==> src/rtl/loop_replay_buffer_pkg.sv <==
// Shared types and constants for the loop replay buffer.
// Optional feature macro used by the top: LOOP_STATS_EN (replay iteration counter).
package loop_buf_pkg;

    typedef enum logic [1:0] {
        IDLE,
        CAPTURE,
        REPLAY,
        FLUSH
    } lrb_state_t;

    // RISC-V conditional branch major opcode (B-type)
    localparam logic [6:0] OPC_BRANCH = 7'b1100011;

endpackage

==> src/rtl/loop_replay_buffer_if.sv <==
// Fetch/decode-side bus of the loop replay buffer.
// master: the fetch/resolve side driving instructions and mispredicts.
// slave : the loop replay buffer itself.
interface loop_replay_buffer_if #(
    parameter int XLEN = 32
);
    logic            instr_valid;
    logic [XLEN-1:0] curr_PC;
    logic [XLEN-1:0] instruction;
    logic [XLEN-1:0] immediate;
    logic            mispredict;
    logic            block_signal;
    logic            flush;
    logic [XLEN-1:0] new_pc;
    logic            out_valid;
    logic [XLEN-1:0] out_instruction;
    logic [XLEN-1:0] out_pc;

    modport master (
        output instr_valid, curr_PC, instruction, immediate, mispredict,
        input  block_signal, flush, new_pc, out_valid, out_instruction, out_pc
    );

    modport slave (
        input  instr_valid, curr_PC, instruction, immediate, mispredict,
        output block_signal, flush, new_pc, out_valid, out_instruction, out_pc
    );
endinterface

==> src/rtl/loop_replay_buffer_mem.sv <==
// Loop body storage: DEPTH x XLEN registers, synchronous write, asynchronous read.
// Contents are not reset; only entries written during capture are ever read.
module loop_buf_mem #(
    parameter int XLEN  = 32,
    parameter int DEPTH = 16,
    parameter int PTR_W = $clog2(DEPTH)
) (
    input  logic             clk,
    input  logic             we,
    input  logic [PTR_W-1:0] waddr,
    input  logic [XLEN-1:0]  wdata,
    input  logic [PTR_W-1:0] raddr,
    output logic [XLEN-1:0]  rdata
);
    logic [XLEN-1:0] mem [DEPTH];

    // Capture write port
    always_ff @(posedge clk) begin
        if (we) begin
            mem[waddr] <= wdata;
        end
    end

    assign rdata = mem[raddr];
endmodule

==> src/rtl/loop_replay_buffer.sv <==
// Loop replay buffer between fetch and decode: captures a short backward-branch
// loop body and replays it while stalling fetch; flushes to the fall-through PC
// on a loop-exit mispredict.
// Optional macro LOOP_STATS_EN adds the iter_count output (completed replay laps).
module loop_replay_buffer
    import loop_buf_pkg::*;
#(
    parameter int XLEN  = 32,
    parameter int DEPTH = 16
) (
    input  logic                  clk,
    input  logic                  reset,
    loop_replay_buffer_if.slave   bus
`ifdef LOOP_STATS_EN
    ,
    output logic [15:0]           iter_count
`endif
);
    localparam int PTR_W = $clog2(DEPTH);

    lrb_state_t      state;
    logic [XLEN-1:0] s_pc;
    logic [XLEN-1:0] e_pc;
    logic [PTR_W-1:0] last_idx;
    logic [PTR_W-1:0] wr_ptr;
    logic [PTR_W-1:0] rd_ptr;

    logic [XLEN-1:0] neg_imm;
    logic [XLEN-1:0] body_idx;
    logic [XLEN-1:0] wr_pc;
    logic [XLEN-1:0] rd_pc;
    logic [XLEN-1:0] rd_data;
    logic            is_bbr;
    logic            fits;
    logic            wr_match;
    logic            mem_we;
    logic            wrap;

    // Branch decode, body-length check and PC arithmetic for both pointers
    always_comb begin
        neg_imm  = -bus.immediate;
        body_idx = neg_imm >> 2;
        is_bbr   = bus.instr_valid && (bus.instruction[6:0] == OPC_BRANCH)
                   && bus.immediate[XLEN-1];
        fits     = body_idx < XLEN'(DEPTH);
        wr_pc    = s_pc + XLEN'({wr_ptr, 2'b00});
        rd_pc    = s_pc + XLEN'({rd_ptr, 2'b00});
        wr_match = bus.instr_valid && (bus.curr_PC == wr_pc);
        mem_we   = (state == CAPTURE) && !bus.mispredict && wr_match;
        wrap     = (rd_ptr == last_idx);
    end

    loop_buf_mem #(
        .XLEN  (XLEN),
        .DEPTH (DEPTH),
        .PTR_W (PTR_W)
    ) u_mem (
        .clk   (clk),
        .we    (mem_we),
        .waddr (wr_ptr),
        .wdata (bus.instruction),
        .raddr (rd_ptr),
        .rdata (rd_data)
    );

    // Control FSM with registered outputs
    always_ff @(posedge clk) begin
        if (reset) begin
            state               <= IDLE;
            s_pc                <= '0;
            e_pc                <= '0;
            last_idx            <= '0;
            wr_ptr              <= '0;
            rd_ptr              <= '0;
            bus.block_signal    <= 1'b0;
            bus.flush           <= 1'b0;
            bus.new_pc          <= '0;
            bus.out_valid       <= 1'b0;
            bus.out_instruction <= '0;
            bus.out_pc          <= '0;
`ifdef LOOP_STATS_EN
            iter_count          <= '0;
`endif
        end else begin
            bus.flush  <= 1'b0;
            bus.new_pc <= '0;
            case (state)
                IDLE, CAPTURE: begin
                    bus.block_signal <= 1'b0;
                    bus.out_valid    <= bus.instr_valid;
                    if (bus.instr_valid) begin
                        bus.out_instruction <= bus.instruction;
                        bus.out_pc          <= bus.curr_PC;
                    end
                    if (state == IDLE) begin
                        if (is_bbr && fits) begin
                            s_pc     <= bus.curr_PC + bus.immediate;
                            e_pc     <= bus.curr_PC;
                            last_idx <= body_idx[PTR_W-1:0];
                            wr_ptr   <= '0;
                            state    <= CAPTURE;
                        end
                    end else if (bus.mispredict) begin
                        state <= IDLE;
                    end else if (bus.instr_valid) begin
                        if (!wr_match) begin
                            state <= IDLE;
                        end else if ((bus.curr_PC == e_pc) && (wr_ptr == last_idx)) begin
                            state            <= REPLAY;
                            rd_ptr           <= '0;
                            bus.block_signal <= 1'b1;
`ifdef LOOP_STATS_EN
                            iter_count       <= '0;
`endif
                        end else begin
                            wr_ptr <= wr_ptr + 1'b1;
                        end
                    end
                end
                REPLAY: begin
                    // Mispredict takes priority over a same-cycle wrap
                    if (bus.mispredict) begin
                        state            <= FLUSH;
                        bus.flush        <= 1'b1;
                        bus.new_pc       <= e_pc + XLEN'(4);
                        bus.block_signal <= 1'b0;
                        bus.out_valid    <= 1'b0;
                    end else begin
                        bus.out_valid       <= 1'b1;
                        bus.out_instruction <= rd_data;
                        bus.out_pc          <= rd_pc;
                        rd_ptr              <= wrap ? '0 : rd_ptr + 1'b1;
`ifdef LOOP_STATS_EN
                        if (wrap && (iter_count != 16'hFFFF)) begin
                            iter_count <= iter_count + 16'd1;
                        end
`endif
                    end
                end
                FLUSH: begin
                    bus.out_valid <= 1'b0;
                    state         <= IDLE;
                end
                default: state <= IDLE;
            endcase
        end
    end
endmodule

==> src/flat_wrapper.sv <==
// flat-port wrapper written by rule: the top's interface ports become plain ports
module loop_replay_buffer_flat import loop_buf_pkg::*;
#(
    parameter int XLEN  = 32,
    parameter int DEPTH = 16
)
  (clk, reset, bus_instr_valid, bus_curr_PC, bus_instruction, bus_immediate, bus_mispredict, bus_block_signal, bus_flush, bus_new_pc, bus_out_valid, bus_out_instruction, bus_out_pc);
  loop_replay_buffer_if #(.XLEN(XLEN)) bus_i ();
  input  logic clk;
  input  logic reset;
  input wire logic [$bits(bus_i.instr_valid)-1:0] bus_instr_valid;
  input wire logic [$bits(bus_i.curr_PC)-1:0] bus_curr_PC;
  input wire logic [$bits(bus_i.instruction)-1:0] bus_instruction;
  input wire logic [$bits(bus_i.immediate)-1:0] bus_immediate;
  input wire logic [$bits(bus_i.mispredict)-1:0] bus_mispredict;
  output wire logic [$bits(bus_i.block_signal)-1:0] bus_block_signal;
  output wire logic [$bits(bus_i.flush)-1:0] bus_flush;
  output wire logic [$bits(bus_i.new_pc)-1:0] bus_new_pc;
  output wire logic [$bits(bus_i.out_valid)-1:0] bus_out_valid;
  output wire logic [$bits(bus_i.out_instruction)-1:0] bus_out_instruction;
  output wire logic [$bits(bus_i.out_pc)-1:0] bus_out_pc;
  assign bus_i.instr_valid = bus_instr_valid;
  assign bus_i.curr_PC = bus_curr_PC;
  assign bus_i.instruction = bus_instruction;
  assign bus_i.immediate = bus_immediate;
  assign bus_i.mispredict = bus_mispredict;
  assign bus_block_signal = bus_i.block_signal;
  assign bus_flush = bus_i.flush;
  assign bus_new_pc = bus_i.new_pc;
  assign bus_out_valid = bus_i.out_valid;
  assign bus_out_instruction = bus_i.out_instruction;
  assign bus_out_pc = bus_i.out_pc;
  loop_replay_buffer #(.XLEN(XLEN), .DEPTH(DEPTH)) u_core (.clk(clk), .reset(reset), .bus(bus_i));
endmodule
==> config.mk <==
export PLATFORM = asap7
export DESIGN_NAME = loop_replay_buffer_flat
export DESIGN_NICKNAME = d
export VERILOG_FILES = /design/src/rtl/loop_replay_buffer_pkg.sv /design/src/rtl/loop_replay_buffer_if.sv /design/src/rtl/loop_replay_buffer_mem.sv /design/src/rtl/loop_replay_buffer.sv /design/src/flat_wrapper.sv
export SDC_FILE = /design/constraint.sdc
export NUM_CORES = 1
export LEC_CHECK = 0
export ABC_CLOCK_PERIOD_IN_PS = 682
export CAP_MARGIN = 20
export CORE_UTILIZATION = 58
export CORNER = TC
export CTS_CLUSTER_DIAMETER = 30
export DETAILED_ROUTE_END_ITERATION = 8
export DONT_BUFFER_PORTS = 1
export PLACE_DENSITY = 0.79
export RECOVER_POWER = 50
export REMOVE_ABC_BUFFERS = 1
export SLEW_MARGIN = 20
export SYNTH_ARGS = -nofsm -noshare
export SYNTH_HDL_FRONTEND = slang
export SYNTH_HIERARCHICAL = 1
export SYNTH_MINIMUM_KEEP_SIZE = 0
export SYNTH_SLANG_ARGS = --single-unit
==> constraint.sdc <==
# times in ps, capacitances in fF
create_clock -name clk -period 682 [get_ports clk]
set_input_delay 136.4 -clock clk [delete_from_list [all_inputs] [get_ports clk]]
set_output_delay 136.4 -clock clk [all_outputs]
set_load 10 [all_outputs]
==> out/metrics.cfg, run 1 <==
[run_status]
status = finished, violations left
violations = max-slew violations

[sta]
slew-limit-headroom_pct = -24.18
fin_skew_ps = 13.42
timing_hold_violations_final = 0
fin_crit_ps = 669.7
worst_pin_slew_ps = 397.4
slew_violations = 155
fmax_mhz = 1493
grt_setup_unrepaired = no
setup_viol = 0
fin_crit_sh_pct = 98.19
setup_tns_ps = 0

[setup_path]
crit_type = reg -> reg
critPathRequiredTime_ps = 772
cp_slowest_cell = BUFx2
rrSetupSlack_ps = 12
cpMostUsedCell = OA211x2
cp_max_fo = 86
r2r.worst_path.cells = 11
r2r-end = u_core/bus.out_instruction[10]$_SDFFE_PP0P_
cp-endpoint = u_core/bus.out_instruction[10]$_SDFFE_PP0P_
worst_ep_arrival_time_ps = 759
reg2reg_from = u_core/rd_ptr[1]$_SDFFE_PP0P_
startpoint_type = register
max_stage_delay_ps = 153
end_kind = register
cp_cell_sequence = INVx4 -> BUFx2 -> BUFx6f -> NAND2x1 -> OA211x2 -> OA33x2 -> AND2x4 -> AND3x1 -> AO21x1 -> OR2x2 -> OA211x2
critPathLaunch = u_core/rd_ptr[1]$_SDFFE_PP0P_

[power_and_ir_drop]
p_leak_nw = 514.3
power_mw = 2.179
vdd_ir_drop_max_mv = 2.075
p_per_area_mw_per_mm2 = 4132

[placed_design]
dp_cells = 4155
post-dp-hpwl_um = 7291
gp_congestion = 0.5956
io_buffers = 0

[layout]
nFillCells = 4535
final_cells = 4225
final_util_pct = 58.51
ff_latch_area_um2 = 200.9
multiInputGateArea_um2 = 275.7
nNetsFinal = 4029
drive_above_1_share_pct = 27.46
area_delta_synth_final_pct = 0.01100
antenna_cells = 0

[die]
rows = 111
die-width_um = 32.15
pin_count = 199
core_um2 = 901.4
die-area_mm2 = 0.001034
die_h_um = 32.15
initial_core_util_pct = 58.50

[detailed_routing]
ant_nets = 0
routedWlPerCell_um = 2.689
drc = 0
via_per_inst = 8.315
routed_wl_um = 11360
drtPass1Iterations = 4
dr.first_iter.drc_count = 1052
vias = 35130

[job]
maxCapViolations = 0

[clocking]
htree_num_levels = 2
clock_latency_ps = 105
numCtsBuffers = 38
cts_tree = built
path_clk_slew_ps = 18
cts_root_buf = BUFx8
cts_buffer_depth = 3
clock_sinks = 689

[global_routing]
gr-usage-all-layers_pct = 12.69
grt_pass1_wl_um = 16990
grt.overflow.total = 0
grt_pass1_vias = 30866
grt_max_degree = 167

[yosys]
yosys_most_used_dff = DFFHQNx1
ys_types = 44
netlist_instances = 4161
synth_area_per_cell_um2 = 0.1267
synth_area_um2 = 527.4
netlist_top_cells_count = DFFHQNx1 (689), AO21x1 (538), NOR2x1 (474)
synth_top_area_share_pct = 38.10
async_flop_share_pct = 0
ys_seq_area_share_pct = 38.10
synth_area_leaders = DFFHQNx1 (38%), AO21x1 (8.9%), OA211x2 (8.6%)
synth.most_common_cell = DFFHQNx1
ys_ff_latch = 689
yosys.area.top_type = DFFHQNx1
synth_warnings = 34

[worst_hold_path]
hold_depth = 1
hp-class = in -> reg

layout by cell type (no fill, tap or decap), types with 27 or more instances in the layout:
cell	instances
AND2x2	55
OR3x1	56
AND4x1	28
AND2x4	32
OR2x2	80
INVx1	401
DFFHQNx1	689
AO21x1	538
OR4x1	37
AND5x1	27
XNOR2x2	63
BUFx3	40
AND3x1	89
OA211x2	387
NAND2x1	433
OA21x2	107
XOR2x2	105
OA33x2	64
BUFx16f	35
NOR2x1	473
cell type report:
type,instances,share of cell area (%)
Inverter,408,3.417
Clock inverter,9,0.3207
Clock buffer,55,2.516
Tap cell,278,1.537
Sequential cell,689,38.09
Multi-Input combinational cell,2703,52.28
Timing Repair Buffer,83,1.836
state kept, by name, indices dropped and copies added (netlist names):
register and count:
u_core/u_mem/mem 512, u_core/last_idx 4, u_core/s_pc 32, u_core/bus.out_valid 1, u_core/bus.out_pc 32, u_core/state 2, u_core/rd_ptr 4, u_core/bus.out_instruction 32
u_core/e_pc 32, u_core/wr_ptr 4, u_core/bus.new_pc 32, u_core/bus.block_signal 1, u_core/bus.flush 1
routing by layer:
| metal | vias to the layer above | track usage, % | wire, µm |
|---|---|---|---|
| M1 | 13488 | - | - |
| M4 | 193 | 3.261 | 1328 |
| M7 | - | 0 | 0 |
| M6 | 0 | 0 | 0 |
| M3 | 2247 | 26.26 | 5528 |
| M5 | 0 | 1.776 | 218 |
| M2 | 19202 | 30.37 | 4287 |
critical path: cells and delay by family (launching register included):
kind                   cells  cell delay (ps)
and+or+nand+nor            4               79
AOI/OAI and AO/OA          4              144
buffers and inverters      3              271
DFF                        1               77
kinds of logic after synthesis:
group	Yosys count	synth area share, %
flip-flops	689	38.10
AND/OR/NAND/NOR	1326	22.79
adder cells (fa/ha/maj)	29	0.8045
XOR/XNOR	169	5.142
buffers and inverters	769	9.630
AO/OA/AOI/OAI	1179	23.54
per-stage QoR:
stage,instance area (µm²),setup WS [ps],hold WS [ps]
floorplan,494.5,-1825,50.47
global placement,511.6,24.16,51.76
detailed placement,511.6,19.76,52.19
CTS,526.6,10.75,27.67
global route,527.4,2.067,26.92
finish,527.4,12.33,33.19
where the power goes:
| group | internal [mW] | switching (mW) |
|---|---|---|
| logic | 0.0656 | 0.0734 |
| clock network | 0.411 | 0.425 |
| registers | 1.20 | 0.00301 |
| total | 1.68 | 0.501 |
worst min path at each step:
stage	from	endpoint	slack, ps
finish	reset	u_core/bus.out_pc[0]$_SDFFE_PP0P_	33
global route	reset	u_core/bus.out_pc[0]$_SDFFE_PP0P_	27
CTS	reset	u_core/bus.out_pc[0]$_SDFFE_PP0P_	28
detailed placement	u_core/bus.out_pc[18]$_SDFFE_PP0P_	u_core/bus.out_pc[18]$_SDFFE_PP0P_	52
global placement	u_core/bus.out_pc[29]$_SDFFE_PP0P_	u_core/bus.out_pc[29]$_SDFFE_PP0P_	52
floorplan	u_core/bus.out_pc[15]$_SDFFE_PP0P_	u_core/bus.out_pc[15]$_SDFFE_PP0P_	50
repair_timing:
action,4_1_cts,5_1_grt
setup buffers,0,3
resized for setup,0,14
setup endpoints to repair,0,171
hold buffers,0,0
Note: power is estimated with default switching activity, not from simulation.
==> inputs of run 2 (changes only) <==
--- a/config.mk
+++ b/config.mk
@@ -7,12 +7,14 @@
 export LEC_CHECK = 0
 export ABC_CLOCK_PERIOD_IN_PS = 682
 export CAP_MARGIN = 20
-export CORE_UTILIZATION = 58
+export CELL_PAD_IN_SITES_DETAIL_PLACEMENT = 1
+export CELL_PAD_IN_SITES_GLOBAL_PLACEMENT = 1
+export CORE_UTILIZATION = 46
 export CORNER = TC
 export CTS_CLUSTER_DIAMETER = 30
 export DETAILED_ROUTE_END_ITERATION = 8
 export DONT_BUFFER_PORTS = 1
-export PLACE_DENSITY = 0.79
+export PLACE_DENSITY_LB_ADDON = 0.1
 export RECOVER_POWER = 50
 export REMOVE_ABC_BUFFERS = 1
 export SLEW_MARGIN = 20
==> run 2 against run 1 <==
- the flow still finishes with violations (max-slew violations)
- clock skew decreased by 2.7 ps
- design area increased by 1.2%
- count of clock-buffer cells in the layout increased by 6
- cell count increased by 1.2%
- flip-flop and latch count unchanged
- critical endpoint is now u_core/bus.out_instruction[29]$_SDFFE_PP0P_
- critical path type unchanged
- worst hold slack got worse by 4.3 ps
- register-to-register slack got worse by 5 ps
==> out/metrics.cfg, run 2 (synthesis results as in run 1) <==
[sta]
slew-limit-headroom_pct = -35.49  ; was -24.18%
setup_viol = 0  ; unchanged
setup_tns_ps = 0  ; unchanged
worst_pin_slew_ps = 433.6  ; was 397.4 ps
fin_crit_sh_pct = 98.91  ; was 98.19%
fin_skew_ps = 10.74  ; was 13.42 ps
fmax_mhz = 1482  ; was 1493 MHz
worst_slack_ps = 7.435  ; was 12.33 ps
slew_violations = 143  ; was 155
timing_hold_violations_final = 0  ; unchanged
fin_crit_ps = 674.6  ; was 669.7 ps
grt_setup_unrepaired = yes  ; was no

[power_and_ir_drop]
p_per_area_mw_per_mm2 = 4306  ; was 4132 mW/mm²
p_comb_share_pct = 6.1  ; was 6.4%
p_sw_uw = 533.3  ; was 501.0 µW
power.internal_mw = 1.765  ; was 1.678 mW
pwr-share-clk_pct = 41.4  ; was 38.4%
power_mw = 2.298  ; was 2.179 mW
p_seq_share_pct = 52.4  ; was 55.2%
power_switching_share_pct = 23.20  ; was 22.99%
vdd_ir_drop_max_mv = 2.361  ; was 2.075 mV
p_leak_nw = 526.0  ; was 514.3 nW

[detailed_routing]
ant_nets = 0  ; unchanged
dr.first_iter.drc_count = 1071  ; was 1052
drc = 0  ; unchanged
routedWlPerCell_um = 3.080  ; was 2.689 µm
routed_wl_um = 13170  ; was 11360 µm
vias = 35194  ; was 35130
via_per_inst = 8.233  ; was 8.315
drtPass1Iterations = 4  ; unchanged

[placed_design]
dpl_cell_area_um2 = 513.6  ; was 511.6 µm²
post-dp-hpwl_um = 8471  ; was 7291 µm
dp_slack_ps = 11.32  ; was 19.76 ps
gp_congestion = 0.5822  ; was 0.5956
io_buffers = 0  ; unchanged

[layout]
nFillCells = 7301  ; was 4535
design_area_um2 = 533.7  ; was 527.4 µm²
final_cell_mix = DFFHQNx1 (689), AO21x1 (536), NOR2x1 (473)  ; was DFFHQNx1 (689), AO21x1 (538), NOR2x1 (473)
final_common_cell = DFFHQNx1  ; unchanged
regMostFlops = u_core/u_mem/mem  ; unchanged
nNetsFinal = 4039  ; was 4029
antenna_cells = 0  ; unchanged
final_util_pct = 46.78  ; was 58.51%
drive_above_1_share_pct = 28.02  ; was 27.46%
area_delta_synth_final_pct = 1.203  ; was 0.01100%
largest_reg_flops = 512  ; unchanged

[setup_path]
crit_type = reg -> reg  ; unchanged
end_kind = register  ; unchanged
cp_slowest_cell = DFFHQNx1  ; was BUFx2
startpoint_type = register  ; unchanged
cp_max_fo = 87  ; was 86
critPathRequiredTime_ps = 774  ; was 772 ps
worst_ep_arrival_time_ps = 766  ; was 759 ps
max_stage_delay_ps = 81  ; was 153 ps
crit_family = buffers and inverters  ; unchanged
critPathBufInv = 6  ; was 3
cp_cell_sequence = INVx4 -> BUFx6f -> BUFx24 -> BUFx2 -> BUFx24 -> BUFx6f -> OA211x2 -> OA33x2 -> AND2x4 -> AND3x1 -> AO21x1 -> OR2x2 -> OA211x2  ; was INVx4 -> BUFx2 -> BUFx6f -> NAND2x1 -> OA211x2 -> OA33x2 -> AND2x4 -> AND3x1 -> AO21x1 -> OR2x2 -> OA211x2

[clocking]
cts_root_buf = BUFx8  ; unchanged
numCtsBuffers = 41  ; was 38
clock_latency_ps = 104  ; was 105 ps
clock_sinks = 689  ; unchanged
cts_tree = built  ; unchanged
hold_buffers = 0  ; unchanged
cts_buffer_depth = 3  ; unchanged
path_clk_slew_ps = 18  ; about the same
htree_num_levels = 2  ; unchanged

[die]
die-area_mm2 = 0.001286  ; was 0.001034 mm²
die-width_um = 35.86  ; was 32.15 µm
rows = 125  ; was 111
core_mm2 = 0.001141  ; was 901.4 µm²
die_h_um = 35.86  ; was 32.15 µm
pin_count = 199  ; unchanged
initial_core_util_pct = 46.22  ; was 58.50%

[job]
maxCapViolations = 0  ; unchanged

[worst_hold_path]
hp-class = in -> reg  ; unchanged

[global_routing]
grt_max_degree = 151  ; was 167
gr-usage-all-layers_pct = 11.86  ; was 12.69%
grt.overflow.total = 0  ; unchanged
grt_pass1_wl_um = 18940  ; was 16990 µm
grt_pass1_vias = 31763  ; was 30866

[run_status]
violations = max-slew violations  ; unchanged
status = finished, violations left  ; unchanged

## run 2: repair_timing
action,4_1_cts,5_1_grt
endpoints found under the setup margin,0,323
gates resized for setup,0,16
hold endpoints to repair,0,0
setup buffers,0,4
## run 2: path summary, 6_finish.rpt
check | start | endpoint | slack (ps) | cells after the start
worst max-delay path | u_core/rd_ptr[1]$_SDFFE_PP0P_ | u_core/bus.out_instruction[29]$_SDFFE_PP0P_ | 7 | 13
worst min-delay path | reset | u_core/bus.out_pc[0]$_SDFFE_PP0P_ | 29 | 1
worst max register to register | u_core/rd_ptr[1]$_SDFFE_PP0P_ | u_core/bus.out_instruction[29]$_SDFFE_PP0P_ | 7 | 13
worst min register to register | u_core/bus.out_pc[29]$_SDFFE_PP0P_ | u_core/bus.out_pc[29]$_SDFFE_PP0P_ | 53 | 1
## run 2: cell type report
| type | count | area (µm²) | area share, % |
|---|---|---|---|
| Clock inverter | 11 | 1.881 | 0.3524 |
| Multi-Input combinational cell | 2703 | 276.2 | 51.76 |
| Sequential cell | 689 | 200.9 | 37.65 |
| Clock buffer | 61 | 15.86 | 2.972 |
| Tap cell | 313 | 9.127 | 1.710 |
| Inverter | 408 | 18.01 | 3.374 |
| Timing Repair Buffer | 90 | 11.69 | 2.191 |
## run 2: through the flow
| stage | hold WS, ps | cells |
|---|---|---|
| global route | 21.03 | 4275 |
| floorplan | 50.47 | 3800 |
| finish | 28.91 | 4275 |
| detailed placement | 52.69 | 4191 |
| CTS | 19.58 | 4263 |
| global placement | 51.93 | 4191 |
## run 2: power groups by stage
stage / logic, mW / clock network, mW / registers [mW]
after floorplan: 0.127 / 0 / 1.24
after global placement: 0.141 / 0 / 1.24
after detailed placement: 0.141 / 0 / 1.24
after CTS: 0.141 / 0.962 / 1.21
after global routing: 0.145 / 0.997 / 1.20
final: 0.141 / 0.952 / 1.21
## run 2: layer usage
| metal | vias to the layer above | wire, µm | share of wire [%] | GRT usage, % |
|---|---|---|---|---|
| M4 | 189 | 885 | 6.7 | 2.430 |
| M5 | 2 | 263 | 2.0 | 1.861 |
| M6 | 0 | 0 | 0 | 0 |
| M3 | 1448 | 6517 | 50 | 25.17 |
| M1 | 13513 | - | - | - |
| M7 | - | 0 | 0 | 0 |
| M2 | 20042 | 5500 | 42 | 27.93 |
## run 2: worst register-to-register path: stages (launching register included)
cell and delay [ps]:
DFFHQNx1 81, INVx4 17, BUFx6f 32, BUFx24 80
BUFx2 51, BUFx24 34, BUFx6f 102, OA211x2 106
OA33x2 42, AND2x4 21, AND3x1 17, AO21x1 23
OR2x2 24, OA211x2 35
==> inputs of run 3 (changes only) <==
--- a/config.mk
+++ b/config.mk
@@ -5,15 +5,17 @@
 export SDC_FILE = /design/constraint.sdc
 export NUM_CORES = 1
 export LEC_CHECK = 0
-export ABC_CLOCK_PERIOD_IN_PS = 682
+export ABC_AREA = 1
+export ABC_CLOCK_PERIOD_IN_PS = 790
 export CAP_MARGIN = 20
 export CELL_PAD_IN_SITES_DETAIL_PLACEMENT = 1
 export CELL_PAD_IN_SITES_GLOBAL_PLACEMENT = 1
-export CORE_UTILIZATION = 46
+export CORE_UTILIZATION = 55
 export CORNER = TC
 export CTS_CLUSTER_DIAMETER = 30
 export DETAILED_ROUTE_END_ITERATION = 8
 export DONT_BUFFER_PORTS = 1
+export GPL_ROUTABILITY_DRIVEN = 1
 export PLACE_DENSITY_LB_ADDON = 0.1
 export RECOVER_POWER = 50
 export REMOVE_ABC_BUFFERS = 1
==> constraint.sdc (replaced) <==
# times in ps, capacitances in fF
create_clock -name clk -period 790 [get_ports clk]
set_input_delay 158 -clock clk [delete_from_list [all_inputs] [get_ports clk]]
set_output_delay 158 -clock clk [all_outputs]
set_load 10 [all_outputs]
==> run 3 against run 2 <==
- the run still ends with max-slew violations unresolved
- power fell by 3.3%
- synthesized cell count rose by 9.1%
- fmax is 10% lower
- register-to-register slack improved by 30 ps
- cell count up 8.2%
- design area rose by 7.8%
- synthesized area grew 8.6%
- worst setup slack improved by 30 ps
- largest power group unchanged
==> out/metrics.cfg, run 3 <==
[run_status]
status = finished, violations left  ; unchanged
violations = max-slew violations  ; unchanged

[power_and_ir_drop]
power_mw = 2.223  ; was 2.298 mW
p_per_area_mw_per_mm2 = 3863  ; was 4306 mW/mm²
p_leak_nw = 579.1  ; was 526.0 nW
vdd_ir_drop_max_mv = 3.619  ; was 2.361 mV

[global_routing]
grt.overflow.total = 0  ; unchanged
grt_max_degree = 130  ; was 151
top_usage_layer = M2  ; unchanged
grt_use_m4_pct = 3.832  ; was 2.430%
grt_pass1_vias = 35195  ; was 31763
m3_usage_pct = 26.61  ; was 25.17%
gr-usage-all-layers_pct = 14.02  ; was 11.86%
m2_usage_pct = 35.66  ; was 27.93%
grt_pass1_wl_um = 20790  ; was 18940 µm

[die]
rows = 119  ; was 125
core_mm2 = 0.001034  ; was 0.001141 mm²
initial_core_util_pct = 55.36  ; was 46.22%
die-width_um = 34.26  ; was 35.86 µm
die_h_um = 34.26  ; was 35.86 µm
pin_count = 199  ; unchanged
die-area_mm2 = 0.001174  ; was 0.001286 mm²

[clocking]
cts_buffer_depth = 3  ; unchanged
cts_tree = built  ; unchanged
path_clk_slew_ps = 18  ; about the same
cts-resized-gates = 0  ; unchanged
numCtsBuffers = 40  ; was 41
hold_buffers = 0  ; unchanged
htree_num_levels = 2  ; unchanged
clock_latency_ps = 105  ; was 104 ps
cts_root_buf = BUFx8  ; unchanged
clock_sinks = 689  ; unchanged
cts_setup_buffers = 0  ; unchanged

[sta]
fin_skew_ps = 10.42  ; was 10.74 ps
grt_setup_unrepaired = no  ; was yes
timing_hold_violations_final = 0  ; unchanged
setup_viol = 0  ; unchanged
fin_crit_ps = 752.1  ; was 674.6 ps
worst_pin_slew_ps = 339.2  ; was 433.6 ps
fin_crit_sh_pct = 95.21  ; was 98.91%
slew_violations = 56  ; was 143
fmax_mhz = 1330  ; was 1482 MHz
slew-limit-headroom_pct = -6.013  ; was -35.49%

[placed_design]
io_buffers = 0  ; unchanged
gp_congestion = 0.5940  ; was 0.5822
post-dp-hpwl_um = 9095  ; was 8471 µm
dp_cells = 4552  ; was 4191

[layout]
nNetsFinal = 4406  ; was 4039
final_common_cell = NAND2x1  ; was DFFHQNx1
final_cells = 4626  ; was 4275
antenna_cells = 0  ; unchanged
area_delta_synth_final_pct = 0.5399  ; was 1.203%
drive_above_1_share_pct = 25.69  ; was 28.02%
multiInputGateArea_um2 = 325.4  ; was 276.2 µm²
ff_latch_area_um2 = 200.9  ; about the same
largest_reg_flops = 512  ; unchanged
regMostFlops = u_core/u_mem/mem  ; unchanged
final_cell_mix = NAND2x1 (829), DFFHQNx1 (688), OA21x2 (595)  ; was DFFHQNx1 (689), AO21x1 (536), NOR2x1 (473)
nFillCells = 7202  ; was 7301

[detailed_routing]
dr_wl_m4_um = 1400  ; was 885 µm
via_per_inst = 8.335  ; was 8.233
drc = 0  ; unchanged
m3_length_um = 6324  ; was 6517 µm
routedWlPerCell_um = 3.052  ; was 3.080 µm
drtPass1Iterations = 4  ; unchanged
routed_wl_um = 14120  ; was 13170 µm
ant_nets = 0  ; unchanged
dr.first_iter.drc_count = 762  ; was 1071
wl_m2_um = 6001  ; was 5500 µm
vias = 38559  ; was 35194

[setup_path]
crit_type = reg -> reg  ; unchanged
worst_ep_arrival_time_ps = 838  ; was 766 ps
critPathRequiredTime_ps = 876  ; was 774 ps
end_kind = register  ; unchanged
startpoint_type = register  ; unchanged
cp_max_fo = 25  ; was 87

[yosys]
synth_comb_area_leader = compound AO/OA/AOI/OAI gates  ; unchanged
yosys.area_share.simple_pct = 23.64  ; was 22.79%
netlist_top_cells_count = NAND2x1 (826), DFFHQNx1 (689), OA21x2 (595)  ; was DFFHQNx1 (689), AO21x1 (538), NOR2x1 (474)
synth_area_leaders = DFFHQNx1 (35%), NAND2x1 (13%), OA21x2 (11%)  ; was DFFHQNx1 (38%), AO21x1 (8.9%), OA211x2 (8.6%)
ys_ff_latch = 689  ; unchanged
synth_fa_ha_area_share_pct = 0.2369  ; was 0.8045%
synth_area_per_cell_um2 = 0.1261  ; was 0.1267 µm²
yosys.area.top_type = DFFHQNx1  ; unchanged
yosys_most_used_dff = DFFHQNx1  ; unchanged
synth.most_common_cell = NAND2x1  ; was DFFHQNx1
ys_types = 46  ; was 44
synth-compound-area-share_pct = 29.42  ; was 23.54%
synth-xor-area-share_pct = 3.566  ; was 5.142%
synth_top_area_share_pct = 35.09  ; was 38.10%
synth_area_um2 = 572.5  ; was 527.4 µm²
async_flop_share_pct = 0  ; unchanged
ys_seq_area_share_pct = 35.09  ; was 38.10%
netlist_instances = 4539  ; was 4161
synth_warnings = 34  ; unchanged

[worst_hold_path]
hp-class = in -> reg  ; unchanged

[job]
maxCapViolations = 0  ; unchanged

run 3: changes by cell type in the layout (fill, tap and decap cells not counted), moves of 78 or more:
cell | previous run | this run
NAND2x1 | 426 | 829
OAI21x1 | 19 | 178
INVx1 | 402 | 324
OA21x2 | 107 | 595
AOI21x1 | 12 | 432
AND2x2 | 55 | 142
AO21x1 | 536 | 262
NOR2x1 | 473 | 217
OA211x2 | 387 | 50
run 3: path summary, 6_finish.rpt:
| kind | cells past startpoint | endpoint | startpoint | slack (ps) |
|---|---|---|---|---|
| worst min register to register | 1 | u_core/bus.new_pc[0]$_SDFF_PP0_ | u_core/e_pc[0]$_SDFFE_PP0P_ | 61 |
| worst max-delay path | 20 | u_core/u_mem/mem[2][20]$_DFFE_PP_ | u_core/wr_ptr[0]$_SDFFE_PP0P_ | 38 |
| worst max register to register | 20 | u_core/u_mem/mem[2][20]$_DFFE_PP_ | u_core/wr_ptr[0]$_SDFFE_PP0P_ | 38 |
| worst min-delay path | 1 | u_core/bus.out_pc[11]$_SDFFE_PP0P_ | reset | 56 |
run 3: logic make-up (layout without fill, tap and decap cells):
logic type,count (synthesis),in the layout
AO/OA/AOI/OAI,1572,1572
AND/OR/NAND/NOR,1459,1459
flip-flops,689,689
buffers and inverters,685,474
XOR/XNOR,127,127
adder cells (fa/ha/maj),7,7
run 3: area by class of cell:
cell class	instances	share of cell area (%)
inverters	339	2.650
multi-input cells	3165	56.53
flip-flops and latches	689	34.91
well taps	298	1.510
clock buffers	61	2.761
clock inverters	9	0.2634
repair buffers	65	1.378
run 3: layer usage:
| layer | share of wire (%) | up-vias |
|---|---|---|
| M1 | - | 14455 |
| M2 | 43 | 21906 |
| M3 | 45 | 1931 |
| M4 | 9.9 | 261 |
| M5 | 2.8 | 6 |
| M6 | 0 | 0 |
| M7 | 0 | - |
run 3: power by group:
group / internal, mW / total [mW] / switching, mW
logic: 0.108 / 0.330 / 0.222
clock network: 0.429 / 0.817 / 0.387
registers: 1.07 / 1.08 / 0.00763
total: 1.61 / 2.22 / 0.617
run 3: critical path, stage by stage, from the launching register on:
cell	delay (ps)
DFFHQNx1	74
OR2x2	37
FAx1	45
OAI21x1	29
AOI21x1	38
BUFx2	54
NAND3x1	23
NOR2x1	27
NAND3x1	18
AND2x2	25
NOR2x1	9
AND3x1	26
NAND2x1	15
INVx1	16
AND3x1	45
AND3x1	36
BUFx3	36
NAND2x2	57
BUFx3	57
NAND2x1	20
OA21x2	23
run 3: per-stage QoR:
| step | worst slack (ps) | hold slack [ps] | utilization [%] | setup TNS (ps) | area, µm² |
|---|---|---|---|---|---|
| floorplan | -1733 | 57.84 | - | -72551 | 541.4 |
| global placement | 80.16 | 62.19 | 53.93 | 0 | 557.7 |
| detailed placement | 74.28 | 62.71 | 53.93 | 0 | 557.7 |
| CTS | 71.39 | 51.01 | 55.62 | 0 | 575.1 |
| global route | 19.06 | 49.09 | 55.66 | 0 | 575.6 |
| finish | 37.87 | 56.46 | 55.66 | 0 | 575.6 |
